--- config.mk ---
export PLATFORM = ihp-sg13g2
export DESIGN_NAME = alu_mul_seq_flat
export DESIGN_NICKNAME = d
export VERILOG_FILES = /design/src/rtl/alu_mul_seq_if.sv /design/src/rtl/alu_mul_seq.sv /design/src/flat_wrapper.sv
export SDC_FILE = /design/constraint.sdc
export NUM_CORES = 1
export LEC_CHECK = 0
export ABC_AREA = 1
export BUFFER_PORTS_ARGS = -buffer_cell sg13g2_buf_2
export CELL_PAD_IN_SITES_DETAIL_PLACEMENT = 1
export CELL_PAD_IN_SITES_GLOBAL_PLACEMENT = 2
export CORE_ASPECT_RATIO = 0.8
export CORE_MARGIN = 20
export CORE_UTILIZATION = 30
export DETAILED_ROUTE_END_ITERATION = 12
export PLACE_DENSITY_LB_ADDON = 0.2
export SYNTH_ARGS = -nofsm -noshare
export SYNTH_HDL_FRONTEND = slang
export SYNTH_SLANG_ARGS = --single-unit
--- constraint.sdc ---
create_clock -name clk -period 1.1 [get_ports clk]
set_input_delay 0.055 -clock clk [delete_from_list [all_inputs] [get_ports clk]]
set_output_delay 0.055 -clock clk [all_outputs]
set_load 0.01 [all_outputs]
--- src/rtl/alu_mul_seq_if.sv ---
// Bus between the core, the multiply sequencer and the 8-bit ALU.
// The mul_signed request bit exists only when ALU_MUL_SIGNED_EN is defined.
interface alu_mul_seq_if #(parameter int WIDTH = 8);
    logic               start;
    logic [WIDTH-1:0]   op_a;
    logic [WIDTH-1:0]   op_b;
`ifdef ALU_MUL_SIGNED_EN
    logic               mul_signed;
`endif
    logic               busy;
    logic               stall;
    logic               done;
    logic [2*WIDTH-1:0] product;

    logic [WIDTH-1:0]   core_a;
    logic [WIDTH-1:0]   core_b;
    logic               core_cin;
    logic               core_is_shift;
    logic               core_update_zc;
    logic [1:0]         core_scode;
    logic [2:0]         core_acode;

    logic [WIDTH-1:0]   alu_a;
    logic [WIDTH-1:0]   alu_b;
    logic               alu_cin;
    logic               alu_is_shift;
    logic               alu_update_zc;
    logic [1:0]         alu_scode;
    logic [2:0]         alu_acode;
    logic [WIDTH-1:0]   alu_r;
    logic               alu_carry;

    modport slave (
        input  start, op_a, op_b,
`ifdef ALU_MUL_SIGNED_EN
        input  mul_signed,
`endif
        output busy, stall, done, product,
        input  core_a, core_b, core_cin, core_is_shift, core_update_zc,
        input  core_scode, core_acode,
        output alu_a, alu_b, alu_cin, alu_is_shift, alu_update_zc,
        output alu_scode, alu_acode,
        input  alu_r, alu_carry
    );

    modport master (
        output start, op_a, op_b,
`ifdef ALU_MUL_SIGNED_EN
        output mul_signed,
`endif
        input  busy, stall, done, product,
        output core_a, core_b, core_cin, core_is_shift, core_update_zc,
        output core_scode, core_acode,
        input  alu_a, alu_b, alu_cin, alu_is_shift, alu_update_zc,
        input  alu_scode, alu_acode,
        output alu_r, alu_carry
    );
endinterface

--- src/rtl/alu_mul_seq.sv ---
// Shift-add multiply sequencer that borrows the core's ALU for WIDTH cycles.
// Optional signed multiply is enabled by defining ALU_MUL_SIGNED_EN.
module alu_mul_seq #(
    parameter int WIDTH = 8
) (
    input  logic          clk,
    input  logic          rst_n,
    alu_mul_seq_if.slave  bus
);

    localparam int CW = (WIDTH > 1) ? $clog2(WIDTH) : 1;

    typedef enum logic [1:0] {
        S_IDLE,
        S_RUN,
        S_DONE
    } state_t;

    state_t               state_q, state_d;
    logic [WIDTH-1:0]     hi_q, hi_d;
    logic [WIDTH-1:0]     lo_q, lo_d;
    logic [WIDTH-1:0]     mcand_q, mcand_d;
    logic [CW-1:0]        count_q, count_d;
    logic [2*WIDTH-1:0]   product_q, product_d;
    logic                 neg_q, neg_d;

    logic [WIDTH-1:0]     a_mag, b_mag;
    logic                 neg_in;
    logic [2*WIDTH:0]     acc;
    logic [2*WIDTH-1:0]   shifted;

`ifdef ALU_MUL_SIGNED_EN
    // The magnitude of the most negative operand wraps to itself, which is the correct unsigned value.
    always_comb begin
        a_mag  = (bus.mul_signed && bus.op_a[WIDTH-1]) ? (~bus.op_a + 1'b1) : bus.op_a;
        b_mag  = (bus.mul_signed && bus.op_b[WIDTH-1]) ? (~bus.op_b + 1'b1) : bus.op_b;
        neg_in = bus.mul_signed & (bus.op_a[WIDTH-1] ^ bus.op_b[WIDTH-1]);
    end
`else
    always_comb begin
        a_mag  = bus.op_a;
        b_mag  = bus.op_b;
        neg_in = 1'b0;
    end
`endif

    assign acc     = {bus.alu_carry, bus.alu_r, lo_q};
    assign shifted = acc[2*WIDTH:1];

    always_ff @(posedge clk or negedge rst_n) begin
        if (!rst_n) begin
            state_q   <= S_IDLE;
            hi_q      <= '0;
            lo_q      <= '0;
            mcand_q   <= '0;
            count_q   <= '0;
            product_q <= '0;
            neg_q     <= 1'b0;
        end else begin
            state_q   <= state_d;
            hi_q      <= hi_d;
            lo_q      <= lo_d;
            mcand_q   <= mcand_d;
            count_q   <= count_d;
            product_q <= product_d;
            neg_q     <= neg_d;
        end
    end

    always_comb begin
        state_d           = state_q;
        hi_d              = hi_q;
        lo_d              = lo_q;
        mcand_d           = mcand_q;
        count_d           = count_q;
        product_d         = product_q;
        neg_d             = neg_q;

        bus.alu_a         = bus.core_a;
        bus.alu_b         = bus.core_b;
        bus.alu_cin       = bus.core_cin;
        bus.alu_is_shift  = bus.core_is_shift;
        bus.alu_update_zc = bus.core_update_zc;
        bus.alu_scode     = bus.core_scode;
        bus.alu_acode     = bus.core_acode;

        unique case (state_q)
            S_IDLE: begin
                if (bus.start) begin
                    state_d = S_RUN;
                    hi_d    = '0;
                    lo_d    = b_mag;
                    mcand_d = a_mag;
                    count_d = '0;
                    neg_d   = neg_in;
                end
            end
            S_RUN: begin
                bus.alu_a         = hi_q;
                bus.alu_b         = lo_q[0] ? mcand_q : '0;
                bus.alu_cin       = 1'b0;
                bus.alu_is_shift  = 1'b0;
                bus.alu_update_zc = 1'b1;
                bus.alu_scode     = 2'b00;
                bus.alu_acode     = 3'b000;
                {hi_d, lo_d}      = shifted;
                count_d           = count_q + 1'b1;
                // Product is committed from the final shift so it is valid in the DONE cycle.
                if (count_q == CW'(WIDTH - 1)) begin
                    state_d   = S_DONE;
                    product_d = neg_q ? (~shifted + 1'b1) : shifted;
                end
            end
            S_DONE: begin
                state_d = S_IDLE;
            end
            default: begin
                state_d = S_IDLE;
            end
        endcase
    end

    assign bus.busy    = (state_q != S_IDLE);
    assign bus.stall   = (state_q == S_RUN);
    assign bus.done    = (state_q == S_DONE);
    assign bus.product = product_q;

endmodule
--- src/flat_wrapper.sv ---
// flat-port wrapper written by rule: the top's interface ports become plain ports
module alu_mul_seq_flat 
#(
    parameter int WIDTH = 8
)
  (clk, rst_n, bus_start, bus_op_a, bus_op_b, bus_busy, bus_stall, bus_done, bus_product, bus_core_a, bus_core_b, bus_core_cin, bus_core_is_shift, bus_core_update_zc, bus_core_scode, bus_core_acode, bus_alu_a, bus_alu_b, bus_alu_cin, bus_alu_is_shift, bus_alu_update_zc, bus_alu_scode, bus_alu_acode, bus_alu_r, bus_alu_carry);
  alu_mul_seq_if #(.WIDTH(WIDTH)) bus_i ();
  input  logic clk;
  input  logic rst_n;
  input wire logic [$bits(bus_i.start)-1:0] bus_start;
  input wire logic [$bits(bus_i.op_a)-1:0] bus_op_a;
  input wire logic [$bits(bus_i.op_b)-1:0] bus_op_b;
  output wire logic [$bits(bus_i.busy)-1:0] bus_busy;
  output wire logic [$bits(bus_i.stall)-1:0] bus_stall;
  output wire logic [$bits(bus_i.done)-1:0] bus_done;
  output wire logic [$bits(bus_i.product)-1:0] bus_product;
  input wire logic [$bits(bus_i.core_a)-1:0] bus_core_a;
  input wire logic [$bits(bus_i.core_b)-1:0] bus_core_b;
  input wire logic [$bits(bus_i.core_cin)-1:0] bus_core_cin;
  input wire logic [$bits(bus_i.core_is_shift)-1:0] bus_core_is_shift;
  input wire logic [$bits(bus_i.core_update_zc)-1:0] bus_core_update_zc;
  input wire logic [$bits(bus_i.core_scode)-1:0] bus_core_scode;
  input wire logic [$bits(bus_i.core_acode)-1:0] bus_core_acode;
  output wire logic [$bits(bus_i.alu_a)-1:0] bus_alu_a;
  output wire logic [$bits(bus_i.alu_b)-1:0] bus_alu_b;
  output wire logic [$bits(bus_i.alu_cin)-1:0] bus_alu_cin;
  output wire logic [$bits(bus_i.alu_is_shift)-1:0] bus_alu_is_shift;
  output wire logic [$bits(bus_i.alu_update_zc)-1:0] bus_alu_update_zc;
  output wire logic [$bits(bus_i.alu_scode)-1:0] bus_alu_scode;
  output wire logic [$bits(bus_i.alu_acode)-1:0] bus_alu_acode;
  input wire logic [$bits(bus_i.alu_r)-1:0] bus_alu_r;
  input wire logic [$bits(bus_i.alu_carry)-1:0] bus_alu_carry;
  assign bus_i.start = bus_start;
  assign bus_i.op_a = bus_op_a;
  assign bus_i.op_b = bus_op_b;
  assign bus_busy = bus_i.busy;
  assign bus_stall = bus_i.stall;
  assign bus_done = bus_i.done;
  assign bus_product = bus_i.product;
  assign bus_i.core_a = bus_core_a;
  assign bus_i.core_b = bus_core_b;
  assign bus_i.core_cin = bus_core_cin;
  assign bus_i.core_is_shift = bus_core_is_shift;
  assign bus_i.core_update_zc = bus_core_update_zc;
  assign bus_i.core_scode = bus_core_scode;
  assign bus_i.core_acode = bus_core_acode;
  assign bus_alu_a = bus_i.alu_a;
  assign bus_alu_b = bus_i.alu_b;
  assign bus_alu_cin = bus_i.alu_cin;
  assign bus_alu_is_shift = bus_i.alu_is_shift;
  assign bus_alu_update_zc = bus_i.alu_update_zc;
  assign bus_alu_scode = bus_i.alu_scode;
  assign bus_alu_acode = bus_i.alu_acode;
  assign bus_i.alu_r = bus_alu_r;
  assign bus_i.alu_carry = bus_alu_carry;
  alu_mul_seq #(.WIDTH(WIDTH)) u_core (.clk(clk), .rst_n(rst_n), .bus(bus_i));
endmodule
--- ihp-sg13g2_excerpts/config.mk ---
# From ihp-sg13g2/config.mk (excerpt)
# A value set with ?= is a default, which the design's own settings replace.
export DONT_USE_CELLS += \
sg13g2_lgcp_1 \
sg13g2_sighold \
sg13g2_slgcp_1 \
sg13g2_dfrbp_2
export MIN_ROUTING_LAYER    ?= Metal2
export MAX_ROUTING_LAYER    ?= Metal5
--- ihp-sg13g2_excerpts/tech.lef ---
# From ihp-sg13g2/lef/sg13g2_tech.lef (excerpt)
LAYER Metal2
  TYPE ROUTING ;
  DIRECTION VERTICAL ;
  PITCH 0.48 ;
  WIDTH 0.20 ;
END Metal2
LAYER Metal3
  TYPE ROUTING ;
  DIRECTION HORIZONTAL ;
  PITCH 0.42 ;
  WIDTH 0.20 ;
END Metal3
LAYER Metal4
  TYPE ROUTING ;
  DIRECTION VERTICAL ;
  PITCH 0.48 ;
  WIDTH 0.20 ;
END Metal4
LAYER Metal5
  TYPE ROUTING ;
  DIRECTION HORIZONTAL ;
  PITCH 0.42 ;
  WIDTH 0.20 ;
END Metal5
# From ihp-sg13g2/lef/sg13g2_stdcell.lef (excerpt)
SITE CoreSite
  CLASS CORE ;
  SIZE 0.48 BY 3.78 ;
END CoreSite
--- ihp-sg13g2_excerpts/setRC.tcl ---
# From ihp-sg13g2/setRC.tcl (excerpt)
# Resistance in kohm and capacitance in pF, per um of wire. Final timing uses extracted values instead.
set_layer_rc -layer Metal2 -resistance 2.53519E-03 -capacitance 1.69121E-04
set_layer_rc -layer Metal3 -resistance 1.54329E-03 -capacitance 1.82832E-04
set_layer_rc -layer Metal4 -resistance 6.31424E-04 -capacitance 1.66454E-04
set_layer_rc -layer Metal5 -resistance 6.84051E-04 -capacitance 8.57431E-05
set_wire_rc -signal -resistance 2.07259E-03 -capacitance 1.73072E-04
set_wire_rc -clock -resistance 2.48603E-03 -capacitance 1.44812E-04
--- ihp-sg13g2_excerpts/cells.lib ---
/* An excerpt, not the whole library; the values are those that the flow read. Cells: for some kinds
   of gate, the type with the most instances after synthesis of the first run. Some cells of the
   worst setup path after layout of the first run are included. Delay tables are given for some arcs
   of that path, cut to the rows and columns near its slews and loads. Where several tables fit an
   arc's edges, the slowest sets its delay; tables that set no delay on this path are left out. The
   other tables are samples, cut to their first index points. Other cells, attributes and tables are
   omitted. */
/* ihp-sg13g2/lib/sg13g2_stdcell_typ_1p20V_25C.lib */
library (sg13g2_stdcell_typ_1p20V_25C) {
  delay_model : table_lookup;
  capacitive_load_unit (1,pf);
  leakage_power_unit : "1pW";
  time_unit : "1ns";
  voltage_unit : "1V";
  nom_temperature : 25;
  nom_voltage : 1.2;
  operating_conditions (sg13g2_stdcell_typ_1p20V_25C) {
    process : 1;
    temperature : 25;
    voltage : 1.2;
  }
  lu_table_template (TIMING_DELAY_7x7ds1) {
    variable_1 : input_net_transition;
    variable_2 : total_output_net_capacitance;
  }
  power_lut_template (passive_POWER_7x1ds1) {
    variable_1 : input_transition_time;
  }
  cell (sg13g2_buf_2) {
    area : 9.072;
    cell_leakage_power : 181.545;
    pin (X) {
      direction : "output";
      function : "A";
      timing () {
        related_pin : "A";
        timing_sense : positive_unate;
        timing_type : combinational;
        cell_rise (TIMING_DELAY_7x7ds1) {
          index_1 ("0.0186, 0.0966, 0.174");
          index_2 ("0.001, 0.0468");
          values ( \
            "0.0560683, 0.126202", \
            "0.0935084, 0.164723", \
            "0.117733, 0.190429" \
          );
        }
      }
    }
    pin (A) {
      direction : "input";
      capacitance : 0.00261926;
      rise_capacitance : 0.002663;
      fall_capacitance : 0.00257552;
    }
  }
  cell (sg13g2_buf_8) {
    area : 23.5872;
    pin (X) {
      direction : "output";
      function : "A";
      timing () {
        related_pin : "A";
        timing_sense : positive_unate;
        timing_type : combinational;
        cell_rise (TIMING_DELAY_7x7ds1) {
          index_1 ("0.0186, 0.0966");
          index_2 ("0.001, 0.1872");
          values ( \
            "0.0558704, 0.128711", \
            "0.0936785, 0.167695" \
          );
        }
      }
    }
    pin (A) {
      direction : "input";
      capacitance : 0.00856578;
      rise_capacitance : 0.00870885;
      fall_capacitance : 0.00842272;
    }
  }
  cell (sg13g2_dfrbpq_1) {
    area : 48.9888;
    cell_leakage_power : 510.516;
    pin (Q) {
      direction : "output";
      function : "IQ";
    }
    pin (CLK) {
      direction : "input";
      capacitance : 0.00276968;
      rise_capacitance : 0.00296935;
      fall_capacitance : 0.00253673;
      internal_power () {
        rise_power (passive_POWER_7x1ds1) {
          index_1 ("0.0186, 0.0966");
          values ( \
            "0.0110468, 0.0106605" \
          );
        }
      }
    }
    pin (D) {
      direction : "input";
      capacitance : 0.00141962;
      rise_capacitance : 0.00140953;
      fall_capacitance : 0.00142972;
    }
    pin (RESET_B) {
      direction : "input";
      capacitance : 0.00508666;
      rise_capacitance : 0.00509659;
      fall_capacitance : 0.00507838;
    }
    ff (IQ,IQN) {
      clear : "RESET_B'";
      clocked_on : "CLK";
      next_state : "D";
    }
  }
  cell (sg13g2_dfrbpq_2) {
    area : 50.8032;
    pin (Q) {
      direction : "output";
      function : "IQ";
      timing () {
        related_pin : "CLK";
        timing_sense : non_unate;
        timing_type : rising_edge;
        cell_rise (TIMING_DELAY_7x7ds1) {
          index_1 ("0.0186, 0.0966");
          index_2 ("0.001, 0.0468, 0.078");
          values ( \
            "0.167479, 0.239245, 0.282804", \
            "0.205028, 0.276785, 0.320311" \
          );
        }
      }
    }
    pin (CLK) {
      direction : "input";
      capacitance : 0.00277906;
      rise_capacitance : 0.00297907;
      fall_capacitance : 0.00254571;
    }
    pin (D) {
      direction : "input";
      capacitance : 0.00142328;
      rise_capacitance : 0.00141333;
      fall_capacitance : 0.00143324;
    }
    pin (RESET_B) {
      direction : "input";
      capacitance : 0.00513072;
      rise_capacitance : 0.00514108;
      fall_capacitance : 0.00512209;
    }
    ff (IQ,IQN) {
      clear : "RESET_B'";
      clocked_on : "CLK";
      next_state : "D";
    }
  }
  cell (sg13g2_inv_1) {
    area : 5.4432;
    cell_leakage_power : 63.0032;
    pin (Y) {
      direction : "output";
      function : "!(A)";
    }
    pin (A) {
      direction : "input";
      capacitance : 0.00286745;
      rise_capacitance : 0.0029192;
      fall_capacitance : 0.00281571;
    }
  }
  cell (sg13g2_inv_2) {
    area : 7.2576;
    pin (Y) {
      direction : "output";
      function : "!(A)";
      timing () {
        related_pin : "A";
        timing_sense : negative_unate;
        timing_type : combinational;
        cell_fall (TIMING_DELAY_7x7ds1) {
          index_1 ("0.0186, 0.0966, 0.174");
          index_2 ("0.001, 0.0468, 0.078");
          values ( \
            "0.0173028, 0.0716669, 0.106156", \
            "0.0342181, 0.117249, 0.15504", \
            "0.0429622, 0.15119, 0.195612" \
          );
        }
      }
    }
    pin (A) {
      direction : "input";
      capacitance : 0.00567488;
      rise_capacitance : 0.0057764;
      fall_capacitance : 0.00557335;
    }
  }
  cell (sg13g2_nand2_1) {
    area : 7.2576;
    cell_leakage_power : 81.2456;
    pin (Y) {
      direction : "output";
      function : "!(A*B)";
    }
    pin (A) {
      direction : "input";
      capacitance : 0.00288593;
      rise_capacitance : 0.00292764;
      fall_capacitance : 0.00284422;
    }
    pin (B) {
      direction : "input";
      capacitance : 0.00297812;
      rise_capacitance : 0.00309603;
      fall_capacitance : 0.0028602;
    }
  }
  cell (sg13g2_nand3_1) {
    area : 9.072;
    pin (Y) {
      direction : "output";
      function : "!(A*B*C)";
      timing () {
        related_pin : "A";
        timing_sense : negative_unate;
        timing_type : combinational;
        cell_fall (TIMING_DELAY_7x7ds1) {
          index_1 ("0.0186, 0.0966");
          index_2 ("0.001, 0.0234, 0.039");
          values ( \
            "0.0439296, 0.180243, 0.273306", \
            "0.0694206, 0.217081, 0.310674" \
          );
        }
      }
    }
    pin (A) {
      direction : "input";
      capacitance : 0.00287977;
      rise_capacitance : 0.00291574;
      fall_capacitance : 0.0028438;
    }
    pin (B) {
      direction : "input";
      capacitance : 0.00300949;
      rise_capacitance : 0.00311491;
      fall_capacitance : 0.00290407;
    }
    pin (C) {
      direction : "input";
      capacitance : 0.00297917;
      rise_capacitance : 0.00310025;
      fall_capacitance : 0.00285809;
    }
  }
  cell (sg13g2_nor2_2) {
    area : 10.8864;
    pin (Y) {
      direction : "output";
      function : "!(A+B)";
      timing () {
        related_pin : "B";
        timing_sense : negative_unate;
        timing_type : combinational;
        cell_rise (TIMING_DELAY_7x7ds1) {
          index_1 ("0.0186, 0.0966");
          index_2 ("0.001, 0.0234");
          values ( \
            "0.0310609, 0.0993172", \
            "0.0515849, 0.133242" \
          );
        }
      }
    }
    pin (A) {
      direction : "input";
      capacitance : 0.00580332;
      rise_capacitance : 0.0057576;
      fall_capacitance : 0.00584904;
    }
    pin (B) {
      direction : "input";
      capacitance : 0.00560432;
      rise_capacitance : 0.00575112;
      fall_capacitance : 0.00545751;
    }
  }
  cell (sg13g2_o21ai_1) {
    area : 9.072;
    cell_leakage_power : 126.64;
    pin (Y) {
      direction : "output";
      function : "!((A1+A2)*B1)";
      timing () {
        related_pin : "B1";
        timing_sense : negative_unate;
        timing_type : combinational;
        when : "(!A1 * A2)";
        cell_rise (TIMING_DELAY_7x7ds1) {
          index_1 ("0.0186, 0.0966");
          index_2 ("0.001, 0.0234");
          values ( \
            "0.0262113, 0.103863", \
            "0.049992, 0.147256" \
          );
        }
      }
    }
    pin (A1) {
      direction : "input";
      capacitance : 0.00337155;
      rise_capacitance : 0.00346418;
      fall_capacitance : 0.00327892;
    }
    pin (A2) {
      direction : "input";
      capacitance : 0.0033406;
      rise_capacitance : 0.00352754;
      fall_capacitance : 0.00315366;
    }
    pin (B1) {
      direction : "input";
      capacitance : 0.00320963;
      rise_capacitance : 0.00329962;
      fall_capacitance : 0.00311964;
    }
  }
}
Cells and area after synthesis of the first run, for the excerpt's cell types:

Instances and area
* nand2_1: number 107, area of all instances 776.6 µm²
* dfrbpq_1: number 45, area of all instances 2204.5 µm²
* o21ai_1: number 34, area of all instances 308.4 µm²
* inv_1: number 28, area of all instances 152.4 µm²
* nand3_1: number 19, area of all instances 172.4 µm²
* buf_2: number 7, area of all instances 63.5 µm²
* buf_8: number 2, area of all instances 47.2 µm²
* inv_2: number 2, area of all instances 14.5 µm²
* nor2_2: number 1, area of all instances 10.9 µm²
* types not in the excerpt (7): number 33, area of all instances 324.8 µm²
* total: number 278, area of all instances 4075.1 µm²

Worst setup path after layout of the first run, arc by arc:

With extracted wires. A load is pins plus wire; the timer also models wire resistance, so a delay can differ from the table's value at that load.

* kind: reg-to-output
* launch clock arrival: 0.2319 ns

Arcs
* dfrbpq_2: arc CLK->Q, edge in and out rise->rise, wire delay to the input 0.0000 ns, input slew 0.0485 ns, fanout 2, output load 0.0159 pF, cell delay 0.2052 ns, output arrival 0.4371 ns
* inv_2: arc A->Y, edge in and out rise->fall, wire delay to the input 0.0001 ns, input slew 0.0452 ns, fanout 1, output load 0.0067 pF, cell delay 0.0311 ns, output arrival 0.4683 ns
* nor2_2: arc B->Y, edge in and out fall->rise, wire delay to the input 0.0000 ns, input slew 0.0205 ns, fanout 2, output load 0.0149 pF, cell delay 0.0740 ns, output arrival 0.5424 ns
* buf_8: arc A->X, edge in and out rise->rise, wire delay to the input 0.0002 ns, input slew 0.0778 ns, fanout 4, output load 0.0379 pF, cell delay 0.0989 ns, output arrival 0.6415 ns
* buf_2: arc A->X, edge in and out rise->rise, wire delay to the input 0.0008 ns, input slew 0.0336 ns, fanout 3, output load 0.0123 pF, cell delay 0.0806 ns, output arrival 0.7228 ns
* nand3_1: arc A->Y, edge in and out rise->fall, wire delay to the input 0.0000 ns, input slew 0.0361 ns, fanout 1, output load 0.0060 pF, cell delay 0.0806 ns, output arrival 0.8034 ns
* o21ai_1: arc B1->Y, edge in and out fall->rise, wire delay to the input 0.0001 ns, input slew 0.0874 ns, fanout 1, output load 0.0057 pF, cell delay 0.0672 ns, output arrival 0.8706 ns
* buf_2: arc A->X, edge in and out rise->rise, wire delay to the input 0.0001 ns, input slew 0.0911 ns, fanout 1, output load 0.0130 pF, cell delay 0.1095 ns, output arrival 0.9802 ns

* arrival: 0.9804 ns
* data required time: 1.0450 ns
* path slack: 0.0646 ns

==> impl_results.md, run 1 <==
- Ratio of cells with drive above 1 in the final layout: 0.3233
- Filler cell count in the final layout: 923
- Final worst slack: 64.58 ps
- Initial Util: 0.3188
- Largest net degree at the start of global routing: 9
- Post-route insts no fill: 430
- Min-Delay Path Class: in -> reg
- Num ports: 95
- Routed wl Metal3: 4434 um
- Max rail drop VDD: 0.01435 V
- Clock sinks: 45
- Cell variety after synth: 16
- Max-fanout violation count: 0
- Post-Place Worst Slack: 123.9 ps
- Slew Limit Fails: 0
- Root buf cell: buf_4
- Tcrit/Tclk final: 0.9413
- Reg2Reg Setup Slack: 120 ps
- WP data arrival: 980 ps
- Routed wire length: 10300 um
- Wire length per cell: 23.95 um
- Routability cong.: 0.5142
- Clk slew on worst S/H paths: 50 ps
- GR Overflow Total: 0
- Register bit count reported by yosys: 45
- Area of the multi-input gates: 0.001539 sq mm
- Site Rows: 26
- WL Metal2: 5865 um
- CORE AREA: 0.01278 sq mm
- WL Metal4: 0 um
- Hold Fails Final Rpt: 0
- H-tree Lvls: 3
- Vias per inst: 5.042
- CP Launch Type: flip-flop
- Top cell type's share of synthesized area: 0.5410
- Max Clock Freq: 965.8 MHz
- Syn_nets: 330
- # port buffers: 94
- RSZ-0062 raised after global routing: yes
- Relative slew slack: 0.9100
- Die X: 170.3 um
- CTS Buf Count: 9
- Synth warnings: 1
- Inserted Diodes: 0
- Worst-Skew Late Latency: 230 ps
- Gr usage total: 0.05772
- Fin Clk Skew: 5.496 ps
- Status: finished, final reports clean
- Yosys top cell by area: dfrbpq_1
- Syn avg cell area: 14.66 sq um
- Critical Path End Type: output port
- Mapped cell area: 0.004075 sq mm
- Leak: 444.2 nW
- Post-route DRC: 0
- First-pass GRT wire length: 16050 um
- Antenna viol nets, final: 0
- DRT Pass-1 Iters: 3
- Die Area: 0.02457 sq mm
- Storage element area: 0.002208 sq mm
- Die Y-Extent: 144.2 um
- DR vias: 2168
- Drt first-iter violations: 43
- Worst-path fanout max: 4
- Bufs on Longest Clock Path: 2
- CTS tree: built
- # setup viols final: 0
- Worst Path Required: 1040 ps
- Max-cap violation count: 0
- Antenna violations before repair: 0
- Number of global-route vias before repair: 2478
- Power Dens Cells: 1221 mW/mm^2
- Nets: 481
- Slew @ Worst Pin: 225.7 ps
- Minimum clock period: 1035 ps
- N_taps: 0
- Min Hold Slack: 51.09 ps
- Worst Setup Path Type: reg -> out
- Register area share after synthesis: 0.5410
- Synth top area cells: dfrbpq_1 (54%), nand2_1 (19%), o21ai_1 (7.6%)
- Synthesis-to-finish area growth: 38.65%
- DP HPWL: 8275 um
- Cells after Synth: 278
- Post-placement cell count: 395
-- routing by layer --
metal	global-route usage	share of wire
Metal2	0.1426	0.57
Metal3	0.09328	0.43
Metal4	0	0
Metal5	0	0
-- sequential cells by signal, indices dropped and copies added (netlist names) --
signal	flops
u_core.bus.product	16
u_core.hi_q	8
u_core.lo_q	8
u_core.mcand_q	8
u_core.count_q	3
u_core.state_q	2
-- per-stage QoR --
stage | setup TNS, ps | util | total power [mW] | area [sq um]
4_1_cts | 0 | 0.4351 | 6.859 | 5563
3_5_place_dp | 0 | 0.3975 | 6.040 | 5082
6_report | 0 | 0.4420 | 6.900 | 5650
3_3_place_gp | 0 | 0.3975 | 5.984 | 5082
5_1_grt | -39.13 | 0.4420 | 7.397 | 5650
2_1_floorplan | 0 | - | 4.883 | 4075
-- cell type report --
class | instances | share of cell area
Multi-Input combinational cell | 189 | 0.2723
Timing Repair Buffer | 154 | 0.2810
Inverter | 30 | 0.02987
Sequential cell | 45 | 0.3908
Clock buffer | 9 | 0.02312
Clock inverter | 3 | 0.002890
-- power by group --
part	total (mW)	internal [mW]	switching, mW
Clock	0.683	0.309	0.374
Sequential	3.53	3.27	0.254
Combinational	2.69	1.26	1.43
Total	6.90	4.84	2.06
-- placed cells by master (no fill, tap or decap) --
master / n
a21oi_1: 2
buf_1: 26
buf_16: 1
buf_2: 104
buf_4: 10
buf_8: 5
dfrbpq_1: 43
dfrbpq_2: 2
dlygate4sd3_1: 17
inv_1: 30
inv_2: 3
nand2_1: 107
nand2_2: 12
nand2b_1: 2
nand3_1: 19
nor2_1: 4
nor2_2: 2
nor2b_1: 7
o21ai_1: 34
-- cells by family (layout without fill, tap and decap cells) --
logic type / Yosys count / in the layout / share of synthesized area
buf+inv: 44 / 196 / 0.08237
compound gates: 36 / 36 / 0.08014
simple gates: 153 / 153 / 0.2965
flops: 45 / 45 / 0.5410
-- repair_timing --
item                                    4_1_cts  5_1_grt
gates cloned                                  0        0
setup buffers                                 3        3
hold buffers                                 17        0
hold endpoints to repair                     21        0
gates resized for setup                       8        8
endpoints found under the setup margin       21       15
pin swaps                                     1        2
-- worst max-delay path, cell delays in order, from the launching register on --
cell      delay (ps)
dfrbpq_2         210
inv_2             30
nor2_2            70
buf_8            100
buf_2             80
nand3_1           80
o21ai_1           70
buf_2            110
-- synth_stat cells --
master,count
nand2_1,107
nor2b_1,7
o21ai_1,34
buf_2,7
nand2_2,12
a21oi_1,2
buf_8,2
buf_4,3
nand2b_1,2
inv_1,28
nor2_1,5
nand3_1,19
inv_2,2
dfrbpq_1,45
buf_1,2
nor2_2,1
-- worst paths after layout --
check,from,to,depth (start not counted)
min,bus_start,u_core.mcand_q[1],3
min reg2reg,u_core.bus.product[1],u_core.bus.product[1],2
max in group asynchronous,rst_n,u_core.bus.product[7],3
max reg2reg,u_core.state_q[1],u_core.bus.product[11],7
max,u_core.state_q[0],bus_alu_b[1],7
min in group asynchronous,rst_n,u_core.bus.product[8],2
No activity file was read; power rests on OpenSTA's default activity.
==> inputs of run 2 (changes only) <==
- CORE_ASPECT_RATIO: 0.8 -> not set
==> impl_results.md, run 2 (same netlist as run 1, synthesis figures left out) <==
- Status: finished, final reports clean
- DP HPWL: 8202 um
- Worst-path fanout max: 6
- Clk slew on worst S/H paths: 50 ps
- DRT Pass-1 Iters: 4
- Critical Path End Type: output port
- Hold Fails Final Rpt: 0
- Tcrit/Tclk final: 0.9493
- Max rail drop VDD: 0.01416 V
- Leak: 460.3 nW
- Minimum clock period: 1044 ps
- Antenna violations before repair: 0
- Site Rows: 30
- Nets: 484
- Fin Clk Skew: 3.827 ps
- Largest net degree at the start of global routing: 9
- Routed wire length: 10230 um
- CTS tree: built
- CORE AREA: 0.01317 sq mm
- Die Area: 0.02451 sq mm
- CTS Buf Count: 9
- Most common cell after layout, fill and taps aside: nand2_1
- Placed cell areas: 0.005069 sq mm
- Vias per inst: 4.961
- H-tree Lvls: 3
- GR Overflow Total: 0
- RSZ-0062 raised after global routing: yes
- Post-route DRC: 0
- Initial Util: 0.3094
- Drt first-iter violations: 70
- First-pass GRT wire length: 15400 um
- N_taps: 0
- DR vias: 2148
- Power Dens Cells: 1215 mW/mm^2
- Reg2Reg Setup Slack: 100 ps
- Max-cap violation count: 0
- Worst-Skew Late Latency: 230 ps
- # setup viols final: 0
- Slew @ Worst Pin: 235.2 ps
- Num ports: 95
- Worst Path Required: 1040 ps
- Most frequent cells in the layout: nand2_1 (107), buf_2 (103), dfrbpq_1 (43)
- Bufs on Longest Clock Path: 2
- Number of flip-flops in the largest register: 16
- Number of global-route vias before repair: 2360
- Max-fanout violation count: 0
- Gr usage total: 0.05762
- Relative slew slack: 0.9062
- Max Clock Freq: 957.6 MHz
- Ratio of cells with drive above 1 in the final layout: 0.3187
- Min-Delay Path Class: in -> async
- Wire length per cell: 23.64 um
- Root buf cell: buf_4
- Slew Limit Fails: 0
- Routability cong.: 0.5176
- WP data arrival: 990 ps
- # port buffers: 94
- Synthesis-to-finish area growth: 38.82%
- Clock sinks: 45
- Antenna viol nets, final: 0
- Min Hold Slack: 60.32 ps
- Die X: 156.6 um
- Cell area after layout: 0.005657 sq mm
- CP Launch Type: flip-flop
- Inserted Diodes: 0
- Die Y-Extent: 156.6 um
- Worst Setup Path Type: reg -> out
[run 2: changes by cell type in the layout (fill, tap and decap cells not counted), sizes merged]
cell / delta
buf: +3
[run 2: timing repair]
item,in CTS,in global routing
gates cloned,0,0
gates resized for setup,5,10
endpoints found under the hold margin,23,0
setup buffers,6,5
setup endpoints to repair,21,24
hold buffers,17,0
pin swaps,1,2
[run 2: where the power goes]
group | switching, mW | total, mW | internal (mW)
Sequential | 0.237 | 3.51 | 3.27
Clock | 0.366 | 0.676 | 0.309
Combinational | 1.44 | 2.69 | 1.24
Total | 2.05 | 6.87 | 4.83
[run 2: layout make-up]
class	count	area (sq um)
Multi-Input combinational cell	189	1539
Fill cell	983	7515
Clock inverter	3	16.33
Inverter	30	166.9
Clock buffer	9	130.6
Sequential cell	45	2208
Timing Repair Buffer	157	1597
[run 2: metrics by stage]
step	std cells	util	setup TNS, ps	total power [mW]	setup WS [ps]
after global placement	394	0.3848	0	5.940	137.8
final	433	0.4295	0	6.873	55.77
after detailed placement	394	0.3848	0	6.006	78.15
after CTS	429	0.4218	0	6.805	1.752
after global routing	433	0.4295	-263.7	7.361	-58.12
after floorplan	278	-	0	4.883	306.8
[run 2: critical path, stage by stage (launching register included)]
cell,delay (ps)
dfrbpq_2,190
inv_1,40
nor2_2,70
buf_2,100
buf_8,80
nand3_1,90
o21ai_1,70
buf_2,110
[run 2: routing by layer]
metal	vias to the layer above	routed length (um)	GRT usage
Metal3	3	4266	0.08370
Metal5	-	0	0
Metal4	0	10	0
Metal1	1207	-	-
Metal2	938	5957	0.1556
[run 2: path summary, 6_finish.rpt]
path                            cells after the start                endpoint                   from
worst min-delay path                                1          u_core.lo_q[0]                  rst_n
worst max register to register                      7          u_core.lo_q[5]      u_core.state_q[0]
worst min register to register                      2   u_core.bus.product[1]  u_core.bus.product[1]
worst max-delay path                                7            bus_alu_b[4]      u_core.state_q[0]
min in group clk                                    3       u_core.mcand_q[1]              bus_start
max in group asynchronous                           3  u_core.bus.product[14]                  rst_n
==> inputs of run 3 (changes only) <==
- BUFFER_PORTS_ARGS: -buffer_cell sg13g2_buf_2 -> -buffer_cell sg13g2_buf_1
==> impl_results.md, run 3 (same netlist as run 1, synthesis figures left out) <==
- Antenna viol nets, final: 0
- Comb power frac: 0.387
- Util after Layout: 0.4169
- Worst-path fanout max: 6
- GR Overflow Total: 0
- Post-placement cell count: 395
- # port buffers: 94
- CP bufs+invs: 5
- Number of flip-flops in the largest register: 16
- Tcrit/Tclk final: 0.9663
- Wire length per cell: 23.63 um
- Most frequent cells in the layout: nand2_1 (107), buf_1 (107), dfrbpq_1 (43)
- Min Hold Slack: 11.88 ps
- Slew @ Worst Pin: 217.9 ps
- DRT Pass-1 Iters: 4
- Inserted Diodes: 0
- CP Launch Type: flip-flop
- Max rail drop VDD: 0.02331 V
- Max-fanout violation count: 0
- Post-route insts no fill: 429
- DP HPWL: 8114 um
- First-pass GRT wire length: 15570 um
- Power Dens Cells: 1250 mW/mm^2
- Routability cong.: 0.5148
- Hold Fails Final Rpt: 0
- Leak: 465.5 nW
- Max incr delay on CP: 210 ps
- Gr usage total: 0.05799
- Switching fraction of total power: 0.3002
- Pwr Total: 6.864 mW
- Clk slew on worst S/H paths: 50 ps
- Slowest CP cell: dfrbpq_2
- Max Clock Freq: 940.8 MHz
- Worst-Skew Late Latency: 240 ps
- Clock power share: 0.100
- Die Y-Extent: 156.6 um
- Post-Place Worst Slack: 91.55 ps
- Num ports: 95
- Nets: 480
- Ratio of cells with drive above 1 in the final layout: 0.1422
- Final worst slack: 37.06 ps
- Clock sinks: 45
- Flop pwr share: 0.514
- Status: finished, final reports clean
- Critical path, cell by cell: inv_2, nor2_2, buf_8, buf_16, buf_1, o21ai_1, buf_2
- Min-Delay Path Class: in -> reg
- Worst Path Required: 1040 ps
- Site Rows: 30
- Antenna violations before repair: 0
- Number of global-route vias before repair: 2352
- Bufs on Longest Clock Path: 2
- WP data arrival: 1010 ps
- Synthesis-to-finish area growth: 34.77%
- CTS tree: built
- DR vias: 2167
- Relative slew slack: 0.9131
- RSZ-0062 raised after global routing: yes
- Delay-heaviest family, CP: buffers and inverters
- Fin Clk Skew: 8.833 ps
- Critical Path End Type: output port
- H-tree Lvls: 3
- Largest net degree at the start of global routing: 9
- CORE AREA: 0.01317 sq mm
- N_taps: 0
- Routed wire length: 10140 um
- Initial Util: 0.3094
- NetSw: 2.061 mW
- # setup viols final: 0
- Slew Limit Fails: 0
- Max-cap violation count: 0
- CTS Buf Count: 9
- Worst Setup Path Type: reg -> out
- Drt first-iter violations: 95
- Die Area: 0.02451 sq mm
- Die X: 156.6 um
- Minimum clock period: 1063 ps
- Root buf cell: buf_4
- Vias per inst: 5.051
- P_int: 4.803 mW
- Post-route DRC: 0
## run 3: worst paths after layout
kind | slack (ps) | cells past startpoint | to | start
hold reg to reg | 290 | 2 | u_core.bus.product[2] | u_core.bus.product[2]
setup reg to reg | 120 | 6 | u_core.bus.product[12] | u_core.count_q[0]
min in group asynchronous | 140 | 1 | u_core.bus.product[3] | rst_n
hold / removal | 10 | 3 | u_core.bus.product[10] | bus_alu_r[3]
setup / recovery | 40 | 7 | bus_alu_b[3] | u_core.state_q[0]
max in group asynchronous | 610 | 3 | u_core.bus.product[14] | rst_n
## run 3: repair_timing
action | in CTS | in global routing
hold buffers | 12 | 1
resized for setup | 6 | 31
pin swaps | 0 | 2
setup buffers | 3 | 6
endpoints found under the setup margin | 22 | 24
hold endpoints to repair | 13 | 1
## run 3: per-stage QoR
stage	TNS (ps)	instance area [sq um]
finish	0	5492
global route	-387.2	5492
CTS	0	5269
detailed placement	0	4884
global placement	0	4884
floorplan	0	4075
## run 3: area by class of cell
cell class              count  area [sq um]
multi-input cells         189          1539
fillers                   987          7680
clock inverters             3         16.33
inverters                  30         168.7
clock buffers               9         130.6
repair buffers            153          1430
flip-flops and latches     45          2208
## run 3: metal layers
layer / wire length, um / vias up / GRT usage
Metal1: - / 1197 / -
Metal2: 5758 / 960 / 0.1512
Metal3: 4323 / 10 / 0.08833
Metal4: 53 / 0 / 0
Metal5: 0 / - / 0
## run 3: power groups by stage
stage               combinational (mW)  clock, mW  sequential, mW
global route                      3.01      0.767            3.59
floorplan                         1.34          0            3.54
finish                            2.65      0.686            3.52
CTS                               2.33      0.710            3.53
global placement                  2.20          0            3.55
detailed placement                2.24          0            3.56
## run 3: worst min-delay path, stage by stage
cell     delay (ps)
buf_1            80
nand2_2          40
nand2_1          40
